==> src/rtl/cpu_pkg.sv <==
// rtl/cpu_pkg.sv - shared pipeline struct types, field helpers and reset constants for the RV32 core
package cpu_pkg;

    localparam logic [31:0] NOP_INSTR_DEFAULT = 32'h0000_0013;

    typedef struct packed {
        logic [31:0] pc_address;
        logic [31:0] instruc;
    } if_id_data_t;

    typedef struct packed {
        logic [1:0] EX_alu_op;
        logic       EX_alu_src;
        logic       M_mem_read;
        logic       M_mem_write;
        logic       M_branch;
        logic       WB_reg_write;
        logic       WB_mem_to_reg;
    } id_ex_control_t;

    typedef struct packed {
        logic [31:0] pc_address;
        logic [31:0] read_data1;
        logic [31:0] read_data2;
        logic [31:0] imm;
        logic [4:0]  rd;
    } id_ex_data_t;

    typedef struct packed {
        logic M_mem_read;
        logic M_mem_write;
        logic M_branch;
        logic ALU_zero;
        logic WB_reg_write;
        logic WB_mem_to_reg;
    } ex_mem_control_t;

    typedef struct packed {
        logic [31:0] branch_adder_sum;
        logic [31:0] alu_result;
        logic [31:0] write_data;
        logic [4:0]  rd;
    } ex_mem_data_t;

    typedef struct packed {
        logic WB_reg_write;
        logic WB_mem_to_reg;
    } mem_wb_control_t;

    typedef struct packed {
        logic [31:0] read_data;
        logic [31:0] alu_result;
        logic [4:0]  rd;
    } mem_wb_data_t;

    localparam if_id_data_t     IF_ID_RESET       = '{pc_address: 32'd0, instruc: NOP_INSTR_DEFAULT};
    localparam id_ex_control_t  ID_EX_CTRL_ZERO   = '0;
    localparam ex_mem_control_t EX_MEM_CTRL_ZERO  = '0;
    localparam mem_wb_control_t MEM_WB_CTRL_ZERO  = '0;

    function automatic logic [4:0] get_rs1(input logic [31:0] instr);
        return instr[19:15];
    endfunction

    function automatic logic [4:0] get_rs2(input logic [31:0] instr);
        return instr[24:20];
    endfunction

endpackage

==> src/rtl/hazard_detect_unit.sv <==
// rtl/hazard_detect_unit.sv - combinational load-use and taken-branch detection
module hazard_detect_unit
    import cpu_pkg::*;
(
    input  if_id_data_t     i_if_id_q,
    input  id_ex_control_t  i_id_ex_ctrl_q,
    input  id_ex_data_t     i_id_ex_data_q,
    input  ex_mem_control_t i_ex_mem_ctrl_q,
    output logic            o_stall,
    output logic            o_branch_taken,
    output logic            o_pc_write
);

    logic [4:0] w_rs1;
    logic [4:0] w_rs2;
    logic       w_load_use;

    // Both source fields are compared for every format; spurious stalls on U/J-type are harmless.
    assign w_rs1 = get_rs1(i_if_id_q.instruc);
    assign w_rs2 = get_rs2(i_if_id_q.instruc);

    assign w_load_use = i_id_ex_ctrl_q.M_mem_read
                      & (i_id_ex_data_q.rd != 5'd0)
                      & ((i_id_ex_data_q.rd == w_rs1) | (i_id_ex_data_q.rd == w_rs2));

    assign o_branch_taken = i_ex_mem_ctrl_q.M_branch & i_ex_mem_ctrl_q.ALU_zero;
    assign o_stall        = w_load_use & ~o_branch_taken;
    assign o_pc_write     = ~o_stall;

endmodule

==> src/rtl/pipe_regs_ctrl.sv <==
// rtl/pipe_regs_ctrl.sv - IF/ID..MEM/WB pipeline registers with stall/flush control and event counters
module pipe_regs_ctrl
    import cpu_pkg::*;
#(
    parameter int          CNT_W     = 16,
    parameter logic [31:0] NOP_INSTR = NOP_INSTR_DEFAULT
) (
    input  logic            clk,
    input  logic            rst_n,
    input  if_id_data_t     if_id_d,
    input  id_ex_control_t  id_ex_ctrl_d,
    input  id_ex_data_t     id_ex_data_d,
    input  ex_mem_control_t ex_mem_ctrl_d,
    input  ex_mem_data_t    ex_mem_data_d,
    input  mem_wb_control_t mem_wb_ctrl_d,
    input  mem_wb_data_t    mem_wb_data_d,
    output if_id_data_t     if_id_q,
    output id_ex_control_t  id_ex_ctrl_q,
    output id_ex_data_t     id_ex_data_q,
    output ex_mem_control_t ex_mem_ctrl_q,
    output ex_mem_data_t    ex_mem_data_q,
    output mem_wb_control_t mem_wb_ctrl_q,
    output mem_wb_data_t    mem_wb_data_q,
    output logic            pc_write,
    output logic            branch_taken,
    output logic [31:0]     branch_target,
    output logic [CNT_W-1:0] stall_cnt,
    output logic [CNT_W-1:0] flush_cnt
);

    if_id_data_t      r_if_id;
    id_ex_control_t   r_id_ex_ctrl;
    id_ex_data_t      r_id_ex_data;
    ex_mem_control_t  r_ex_mem_ctrl;
    ex_mem_data_t     r_ex_mem_data;
    mem_wb_control_t  r_mem_wb_ctrl;
    mem_wb_data_t     r_mem_wb_data;
    logic [CNT_W-1:0] r_stall_cnt;
    logic [CNT_W-1:0] r_flush_cnt;

    logic w_stall;
    logic w_branch_taken;
    logic w_pc_write;

    hazard_detect_unit u_hazard (
        .i_if_id_q       (r_if_id),
        .i_id_ex_ctrl_q  (r_id_ex_ctrl),
        .i_id_ex_data_q  (r_id_ex_data),
        .i_ex_mem_ctrl_q (r_ex_mem_ctrl),
        .o_stall         (w_stall),
        .o_branch_taken  (w_branch_taken),
        .o_pc_write      (w_pc_write)
    );

    // Flush outranks stall: the hazard unit already masks stall when a branch is taken.
    always_ff @(posedge clk or negedge rst_n) begin
        if (!rst_n) begin
            r_if_id       <= '{pc_address: 32'd0, instruc: NOP_INSTR};
            r_id_ex_ctrl  <= ID_EX_CTRL_ZERO;
            r_id_ex_data  <= '0;
            r_ex_mem_ctrl <= EX_MEM_CTRL_ZERO;
            r_ex_mem_data <= '0;
            r_mem_wb_ctrl <= MEM_WB_CTRL_ZERO;
            r_mem_wb_data <= '0;
        end else begin
            r_id_ex_data  <= id_ex_data_d;
            r_ex_mem_data <= ex_mem_data_d;
            r_mem_wb_ctrl <= mem_wb_ctrl_d;
            r_mem_wb_data <= mem_wb_data_d;
            if (w_branch_taken) begin
                r_if_id       <= '{pc_address: 32'd0, instruc: NOP_INSTR};
                r_id_ex_ctrl  <= ID_EX_CTRL_ZERO;
                r_ex_mem_ctrl <= EX_MEM_CTRL_ZERO;
            end else if (w_stall) begin
                r_id_ex_ctrl  <= ID_EX_CTRL_ZERO;
                r_ex_mem_ctrl <= ex_mem_ctrl_d;
            end else begin
                r_if_id       <= if_id_d;
                r_id_ex_ctrl  <= id_ex_ctrl_d;
                r_ex_mem_ctrl <= ex_mem_ctrl_d;
            end
        end
    end

    always_ff @(posedge clk or negedge rst_n) begin
        if (!rst_n) begin
            r_stall_cnt <= '0;
            r_flush_cnt <= '0;
        end else begin
            if (w_stall && (r_stall_cnt != '1)) begin
                r_stall_cnt <= r_stall_cnt + CNT_W'(1);
            end
            if (w_branch_taken && (r_flush_cnt != '1)) begin
                r_flush_cnt <= r_flush_cnt + CNT_W'(1);
            end
        end
    end

    assign if_id_q       = r_if_id;
    assign id_ex_ctrl_q  = r_id_ex_ctrl;
    assign id_ex_data_q  = r_id_ex_data;
    assign ex_mem_ctrl_q = r_ex_mem_ctrl;
    assign ex_mem_data_q = r_ex_mem_data;
    assign mem_wb_ctrl_q = r_mem_wb_ctrl;
    assign mem_wb_data_q = r_mem_wb_data;
    assign pc_write      = w_pc_write;
    assign branch_taken  = w_branch_taken;
    assign branch_target = r_ex_mem_data.branch_adder_sum;
    assign stall_cnt     = r_stall_cnt;
    assign flush_cnt     = r_flush_cnt;

endmodule

==> config.mk <==
export PLATFORM = asap7
export DESIGN_NAME = pipe_regs_ctrl
export DESIGN_NICKNAME = d
export VERILOG_FILES = /design/src/rtl/cpu_pkg.sv /design/src/rtl/hazard_detect_unit.sv /design/src/rtl/pipe_regs_ctrl.sv
export SDC_FILE = /design/constraint.sdc
export NUM_CORES = 1
export LEC_CHECK = 0
export BUFFER_PORTS_ARGS = -buffer_cell BUFx2_ASAP7_75t_R
export CAP_MARGIN = 5
export CORE_AREA = 1 1 27.4 27.6
export CORNER = BC
export CTS_CLUSTER_SIZE = 24
export DETAILED_ROUTE_END_ITERATION = 6
export DIE_AREA = 0 0 28.4 28.6
export MAX_ROUTING_LAYER = M5
export PLACE_DENSITY_LB_ADDON = 0.25
export SLEW_MARGIN = 20
export SYNTH_ARGS = -nofsm -noshare
export SYNTH_HDL_FRONTEND = slang
export SYNTH_SLANG_ARGS = --single-unit
==> constraint.sdc <==
# times in ps, capacitances in fF
create_clock -name clk -period 218 [get_ports clk]
set_input_delay 54.5 -clock clk [delete_from_list [all_inputs] [get_ports clk]]
set_output_delay 54.5 -clock clk [all_outputs]
set_load 10 [all_outputs]
==> flow_metrics.py, run 1 <==
metrics = {
    "power": {
        "p_leak_nw": 174,
        "p_int_mw": 4.33,
        "p_sw_share_pct": 34.9,
        "max-vdd-ir-drop_uv": 12200,
        "clkPwrFrac_pct": 32.4,
        "p_per_area_nw_per_um2": 18300,
        "seqPwrFrac_pct": 37.5,
        "power_frac_comb_pct": 30.1,
        "p_sw_mw": 2.33,
    },
    "global_route": {
        "grt.total_usage_pct": 12.9,
        "grt_pass1_vias": 17200,
        "grt_overflow_total": 0,
        "grt_max_degree": 74,
        "grt_pass1_wl_mm": 10.1,
    },
    "setup_path": {
        "crit_start": "id_ex_data_q[1]$_DFF_PN0_",
        "crit_type": "flop to output port",
        "r2r.worst_path.cells": 9,
        "rrSetupSlack_ps": -38,
        "arrival_ps": 228,
        "path_cells": "XNOR2x2, AND5x1, OA21x2, INVx4, BUFx12f",
        "slowest_stage": "DFFASRHQNx1",
        "r2r-end": "stall_cnt[10]$_DFFE_PN0P_",
        "end_kind": "output port",
        "cp-start-kind": "flop",
        "path_max_fanout": 4,
        "required_ps": 164,
        "slowest_delay_ps": 52,
        "r2r-start": "id_ex_data_q[1]$_DFF_PN0_",
    },
    "timing": {
        "slew_headroom_pct": 44.8,
        "finalWorstSetupSlack_ps": -64.5,
        "worstMarginPinSlew_ps": 177,
        "whs_ps": 2.38,
        "rsz0062_at_grt": "true",
        "fin_skew_ps": 10.2,
        "fin_crit_ps": 282,
        "finalSetupViolations": 93,
        "finalMaxSlewViolations": 0,
        "final_hold_viol_count": 0,
        "fin_crit_sh_pct": 130,
        "fmax_mhz": 3540,
    },
    "hold_path": {
        "min_path_cells": 3,
        "hp-start": "mem_wb_data_d[58]",
        "hold_class": "input pin to flop",
        "min_to": "mem_wb_data_q[58]$_DFF_PN0_",
    },
    "clock_tree": {
        "cts_made_buffers": 23,
        "htree_levels": 1,
        "clock_latency_ps": 73,
        "cts_tree": "done",
        "cts_sinks": 415,
        "cts_root_buf": "BUFx8",
        "cts.clk_slew.worst_paths_ps": 15,
        "clock_path_buffers": 3,
    },
    "route": {
        "dr_total_vias": 18700,
        "postRouteAntennaNets": 0,
        "avgViaCountPerCell": 5.44,
        "wl_per_cell_um": 2.11,
        "dr_wl_m3_mm": 3.42,
        "wirelength_mm": 7.27,
        "drcViolationCount": 0,
        "drt_iter0_drc": 350,
        "first_pass_iters": 4,
        "wl_m2_mm": 2.23,
        "wl_m4_mm": 1.19,
    },
    "placed_design": {
        "dpl.hpwl_mm": 5.38,
        "port_buffers": 833,
        "place_congestion": 0.657,
        "post-place-cells": 2609,
        "place_ws_ps": -4.60,
    },
    "synth": {
        "synth.distinct_cells": 29,
        "ys_seq_area_share_pct": 76.9,
        "synth-seq-cells": 415,
        "ys_warn_count": 1,
        "netlist_area_um2": 205,
        "avgSynthCellArea_um2": 0.180,
        "syn_inst": 1135,
    },
    "final_layout": {
        "area_growth_pct": 77.7,
        "n_antenna_cell": 0,
        "fin_cells": 3446,
        "final_layout_size_suffix_gt1_share_pct": 55.8,
        "nets": 3571,
    },
    "die": {
        "die_x_um": 28.4,
        "dieArea_um2": 812,
        "rows": 98,
        "start_util_pct": 29.4,
        "die_h_um": 28.6,
        "core_region_area_um2": 697,
        "ios": 834,
    },
    "flow_run": {
        "drv_cap": 0,
    },
    "status": {
        "status": "complete, but fails checks",
        "violations": "setup timing",
    },
}
## through the flow
step	area [um2]	TNS, ps	util, %	total power, mW
finish	364	-2572	52.2	6.66
global route	364	-3184	52.2	6.83
CTS	344	-2408	49.4	6.55
detailed placement	290	-26.4	41.6	4.13
global placement	290	-18.1	41.6	4.13
floorplan	223	-8.18	-	3.60
## timing repair
item                                    in CTS  in global routing
setup buffers                               20                 15
hold endpoints to repair                   370                214
hold buffers                               536                227
pin swaps                                   13                  7
gates resized for setup                    118                 62
endpoints found under the setup margin      98                135
gates cloned                                 3                  1
## final cells by class
type                    count  area (um2)
fillers                  3160         334
flip-flops and latches    415         157
repair buffers           1671         128
multi-input cells         241        24.6
inverters                 419        18.7
tie cells                 415        18.2
clock buffers              33        8.63
well taps                 246        7.17
clock inverters             6       0.656
## worst max-delay path, delay by kind of cell, from the launching register on
| kind | cells | cell delay [ps] |
|---|---|---|
| and+or+nand+nor | 1 | 29 |
| DFF | 1 | 52 |
| AOI/OAI and AO/OA | 1 | 21 |
| buffers and inverters | 2 | 23 |
| xor gates and xnor gates | 1 | 26 |
## cells in the mapped netlist
cell         count  area, um2
INVx1          417       18.2
DFFASRHQNx1    415        157
AND3x1          70       6.12
AO21x1          66       5.77
BUFx2           54       3.94
XNOR2x2         29       4.65
OR3x1           12       1.05
OR4x1           12       1.22
AND2x2          10      0.875
OAI21x1          6      0.700
OR2x2            6      0.525
BUFx3            4      0.350
NOR2x1           4      0.350
OA21x2           4      0.408
XNOR2x1          4      0.700
AND5x1           3      0.350
OR4x2            3      0.350
OR5x1            3      0.350
AOI21x1          2      0.233
INVx2            2      0.117
AND4x1           1      0.102
AO32x1           1      0.117
AOI211x1         1      0.175
BUFx6f           1      0.146
NAND2x1          1     0.0875
NOR3x1           1      0.160
OR3x2            1      0.102
OR3x4            1      0.131
TIEHIx1          1     0.0437
## power by group through the flow
stage	clock network (mW)	logic, mW	registers (mW)
final	2.16	2.00	2.50
after global placement	0	1.58	2.55
after CTS	2.18	1.86	2.50
after detailed placement	0	1.58	2.55
after global routing	2.26	2.06	2.51
after floorplan	0	1.04	2.55
## worst max path at each step
stage                                 to  slack, ps  cells after the start
2_1_floorplan  flush_cnt[14]$_DFFE_PN0P_         -3                      6
6_report                        pc_write        -64                      5
3_3_place_gp                    pc_write         -4                      5
4_1_cts                         pc_write        -72                      5
3_5_place_dp                    pc_write         -5                      5
5_1_grt                         pc_write        -74                      5
## cell usage in the layout (no fill, tap or decap), drive strengths merged
cell	count
OAI21	6
NAND2	1
AND2	10
NOR2	4
BUF	1704
OR4	15
XNOR2	33
OR2	6
OR3	14
AND3	70
NOR3	1
AO21	66
OA21	4
AOI21	2
OR5	3
AND4	1
INV	425
TIEHI	415
DFFASRHQN	415
AND5	3
AO32	1
AOI211	1
## cell families after synthesis
family	share of synthesized area, %
buf+inv	11.1
flops	76.9
simple gates	5.76
xor+xnor	2.61
other cells	0.0214
compound gates	3.62
## sequential cells by signal, summed over array words and instances (netlist names)
register       flops
ex_mem_ctrl_q      6
mem_wb_ctrl_q      2
if_id_q           64
stall_cnt         16
mem_wb_data_q     69
id_ex_ctrl_q       8
branch_target     32
ex_mem_data_q     69
id_ex_data_q     133
flush_cnt         16
## routing by layer
layer	up-vias	global-route usage [%]	share of wire, %
M1	6838	-	-
M2	9746	20.2	31
M3	1697	19.7	47
M4	456	5.90	16
M5	0	3.25	5.9
M6	0	-	0
M7	-	-	0
No activity file was read; power rests on OpenSTA's default activity.
==> run 2, diff against run 1 <==
- CORE_AREA: 1 1 27.4 27.6 -> not set
- CORE_MARGIN: not set -> 1
- CORE_UTILIZATION: not set -> 25
- DIE_AREA: 0 0 28.4 28.6 -> not set
- PLACE_DENSITY_LB_ADDON: 0.25 -> 0.15
==> flow_metrics.py, run 2 (synthesis results as in run 1) <==
metrics = {
    "status": {
        "status": "complete, but fails checks",
        "violations": "setup timing",
    },
    "setup_path": {
        "r2r.worst_path.cells": 9,
        "r2r-start": "id_ex_data_q[2]$_DFF_PN0_",
        "cp-start-kind": "flop",
        "arrival_ps": 225,
        "required_ps": 164,
        "path_max_fanout": 4,
        "endpoint": "pc_write",
        "rrSetupSlack_ps": -31,
        "crit_type": "flop to output port",
        "end_kind": "output port",
        "r2r-end": "stall_cnt[10]$_DFFE_PN0P_",
        "crit_start": "id_ex_data_q[2]$_DFF_PN0_",
    },
    "power": {
        "max-vdd-ir-drop_uv": 7290,
        "power_frac_comb_pct": 31.0,
        "p_leak_nw": 179,
        "p_int_mw": 4.33,
        "p_sw_mw": 2.36,
        "p_per_area_nw_per_um2": 17900,
        "p_sw_share_pct": 35.3,
        "seqPwrFrac_pct": 37.4,
        "p_total_mw": 6.69,
        "clkPwrFrac_pct": 31.6,
    },
    "route": {
        "postRouteAntennaNets": 0,
        "drt_iter0_drc": 333,
        "wirelength_mm": 7.61,
        "first_pass_iters": 4,
        "drcViolationCount": 0,
        "wl_per_cell_um": 2.11,
        "avgViaCountPerCell": 5.33,
        "dr_total_vias": 19200,
    },
    "timing": {
        "slew_headroom_pct": 65.1,
        "whs_ps": 3.77,
        "finalWorstSetupSlack_ps": -61.3,
        "finalMaxSlewViolations": 0,
        "fin_crit_ps": 279,
        "worstMarginPinSlew_ps": 112,
        "finalSetupViolations": 92,
        "fmax_mhz": 3580,
        "final_hold_viol_count": 0,
        "fin_setup_tns_ps": -1882,
        "rsz0062_at_grt": "true",
        "fin_crit_sh_pct": 128,
        "fin_skew_ps": 7.27,
    },
    "die": {
        "rows": 105,
        "dieArea_um2": 937,
        "start_util_pct": 25.3,
        "ios": 834,
        "die_h_um": 30.6,
        "die_x_um": 30.6,
        "core_region_area_um2": 810,
    },
    "final_layout": {
        "largest_reg_flops": 133,
        "nets": 3708,
        "design_area_um2": 374,
        "n_antenna_cell": 0,
        "fin_cells": 3602,
        "final_layout_size_suffix_gt1_share_pct": 58.0,
        "final_cell_mix": "BUFx2, DFFASRHQNx1, TIEHIx1",
        "area_growth_pct": 82.9,
        "layout_commonest_cell": "BUFx2",
        "fin_util_pct": 46.2,
    },
    "clock_tree": {
        "cts_made_buffers": 23,
        "clock_path_buffers": 3,
        "cts_sinks": 415,
        "htree_levels": 1,
        "cts.clk_slew.worst_paths_ps": 15,
        "clock_latency_ps": 71,
        "cts_root_buf": "BUFx8",
        "cts_tree": "done",
    },
    "global_route": {
        "grt.total_usage_pct": 11.5,
        "grt_max_degree": 77,
        "grt_pass1_wl_mm": 10.2,
        "grt_pass1_vias": 17100,
        "grt_overflow_total": 0,
    },
    "placed_design": {
        "placed_area_um2": 292,
        "dpl.hpwl_mm": 5.65,
        "port_buffers": 833,
        "place_ws_ps": -3.95,
        "post-place-cells": 2626,
        "place_congestion": 0.641,
    },
    "flow_run": {
        "drv_cap": 0,
    },
    "hold_path": {
        "hold_class": "input pin to flop",
    },
}
run 2: area by class of cell:
class | count | area, um2
clock buffers | 32 | 8.22
clock inverters | 9 | 0.802
fillers | 4109 | 435
inverters | 419 | 18.9
multi-input cells | 241 | 24.6
flip-flops and latches | 415 | 157
well taps | 263 | 7.67
tie cells | 415 | 18.2
repair buffers | 1808 | 139
run 2: timing repair:
| item | CTS | global route |
|---|---|---|
| cloned | 1 | 3 |
| endpoints found under the setup margin | 130 | 130 |
| endpoints found under the hold margin | 398 | 313 |
| pin swaps | 7 | 15 |
| setup buffers | 31 | 9 |
| hold buffers | 541 | 357 |
| gates resized for setup | 137 | 63 |
run 2: metal layers:
layer	routed length, um	share of wire (%)	up-vias	global-route usage (%)
M3	3470	46	1549	17.2
M2	2590	34	10100	18.1
M7	0	0	-	-
M5	448	5.9	0	2.88
M6	0	0	0	-
M4	1090	14	443	5.62
M1	-	-	7113	-
run 2: power groups by stage:
| stage | Clock (mW) | Sequential (mW) | Combinational, mW |
|---|---|---|---|
| finish | 2.12 | 2.50 | 2.07 |
| global route | 2.24 | 2.51 | 2.14 |
| CTS | 2.16 | 2.50 | 1.91 |
| detailed placement | 0 | 2.55 | 1.59 |
| global placement | 0 | 2.55 | 1.59 |
| floorplan | 0 | 2.55 | 1.04 |
run 2: worst min-delay path by stage:
stage | start | endpoint | slack [ps] | depth (start not counted)
after floorplan | rst_n | if_id_q[0]$_DFFE_PN1P_ | 29 | 0
after global placement | flush_cnt[14]$_DFFE_PN0P_ | flush_cnt[15]$_DFFE_PN0P_ | 40 | 1
after detailed placement | flush_cnt[14]$_DFFE_PN0P_ | flush_cnt[15]$_DFFE_PN0P_ | 41 | 1
after CTS | mem_wb_data_d[33] | mem_wb_data_q[33]$_DFF_PN0_ | -20 | 1
after global routing | mem_wb_data_d[16] | mem_wb_data_q[16]$_DFF_PN0_ | -0.6 | 3
final | ex_mem_data_d[48] | ex_mem_data_q[48]$_DFF_PN0_ | 4 | 3
run 2: critical path: stages, from the launching register on:
cell	delay, ps
DFFASRHQNx1	52
XNOR2x2	25
AND5x1	30
OA21x2	20
INVx3	8
BUFx6f	17
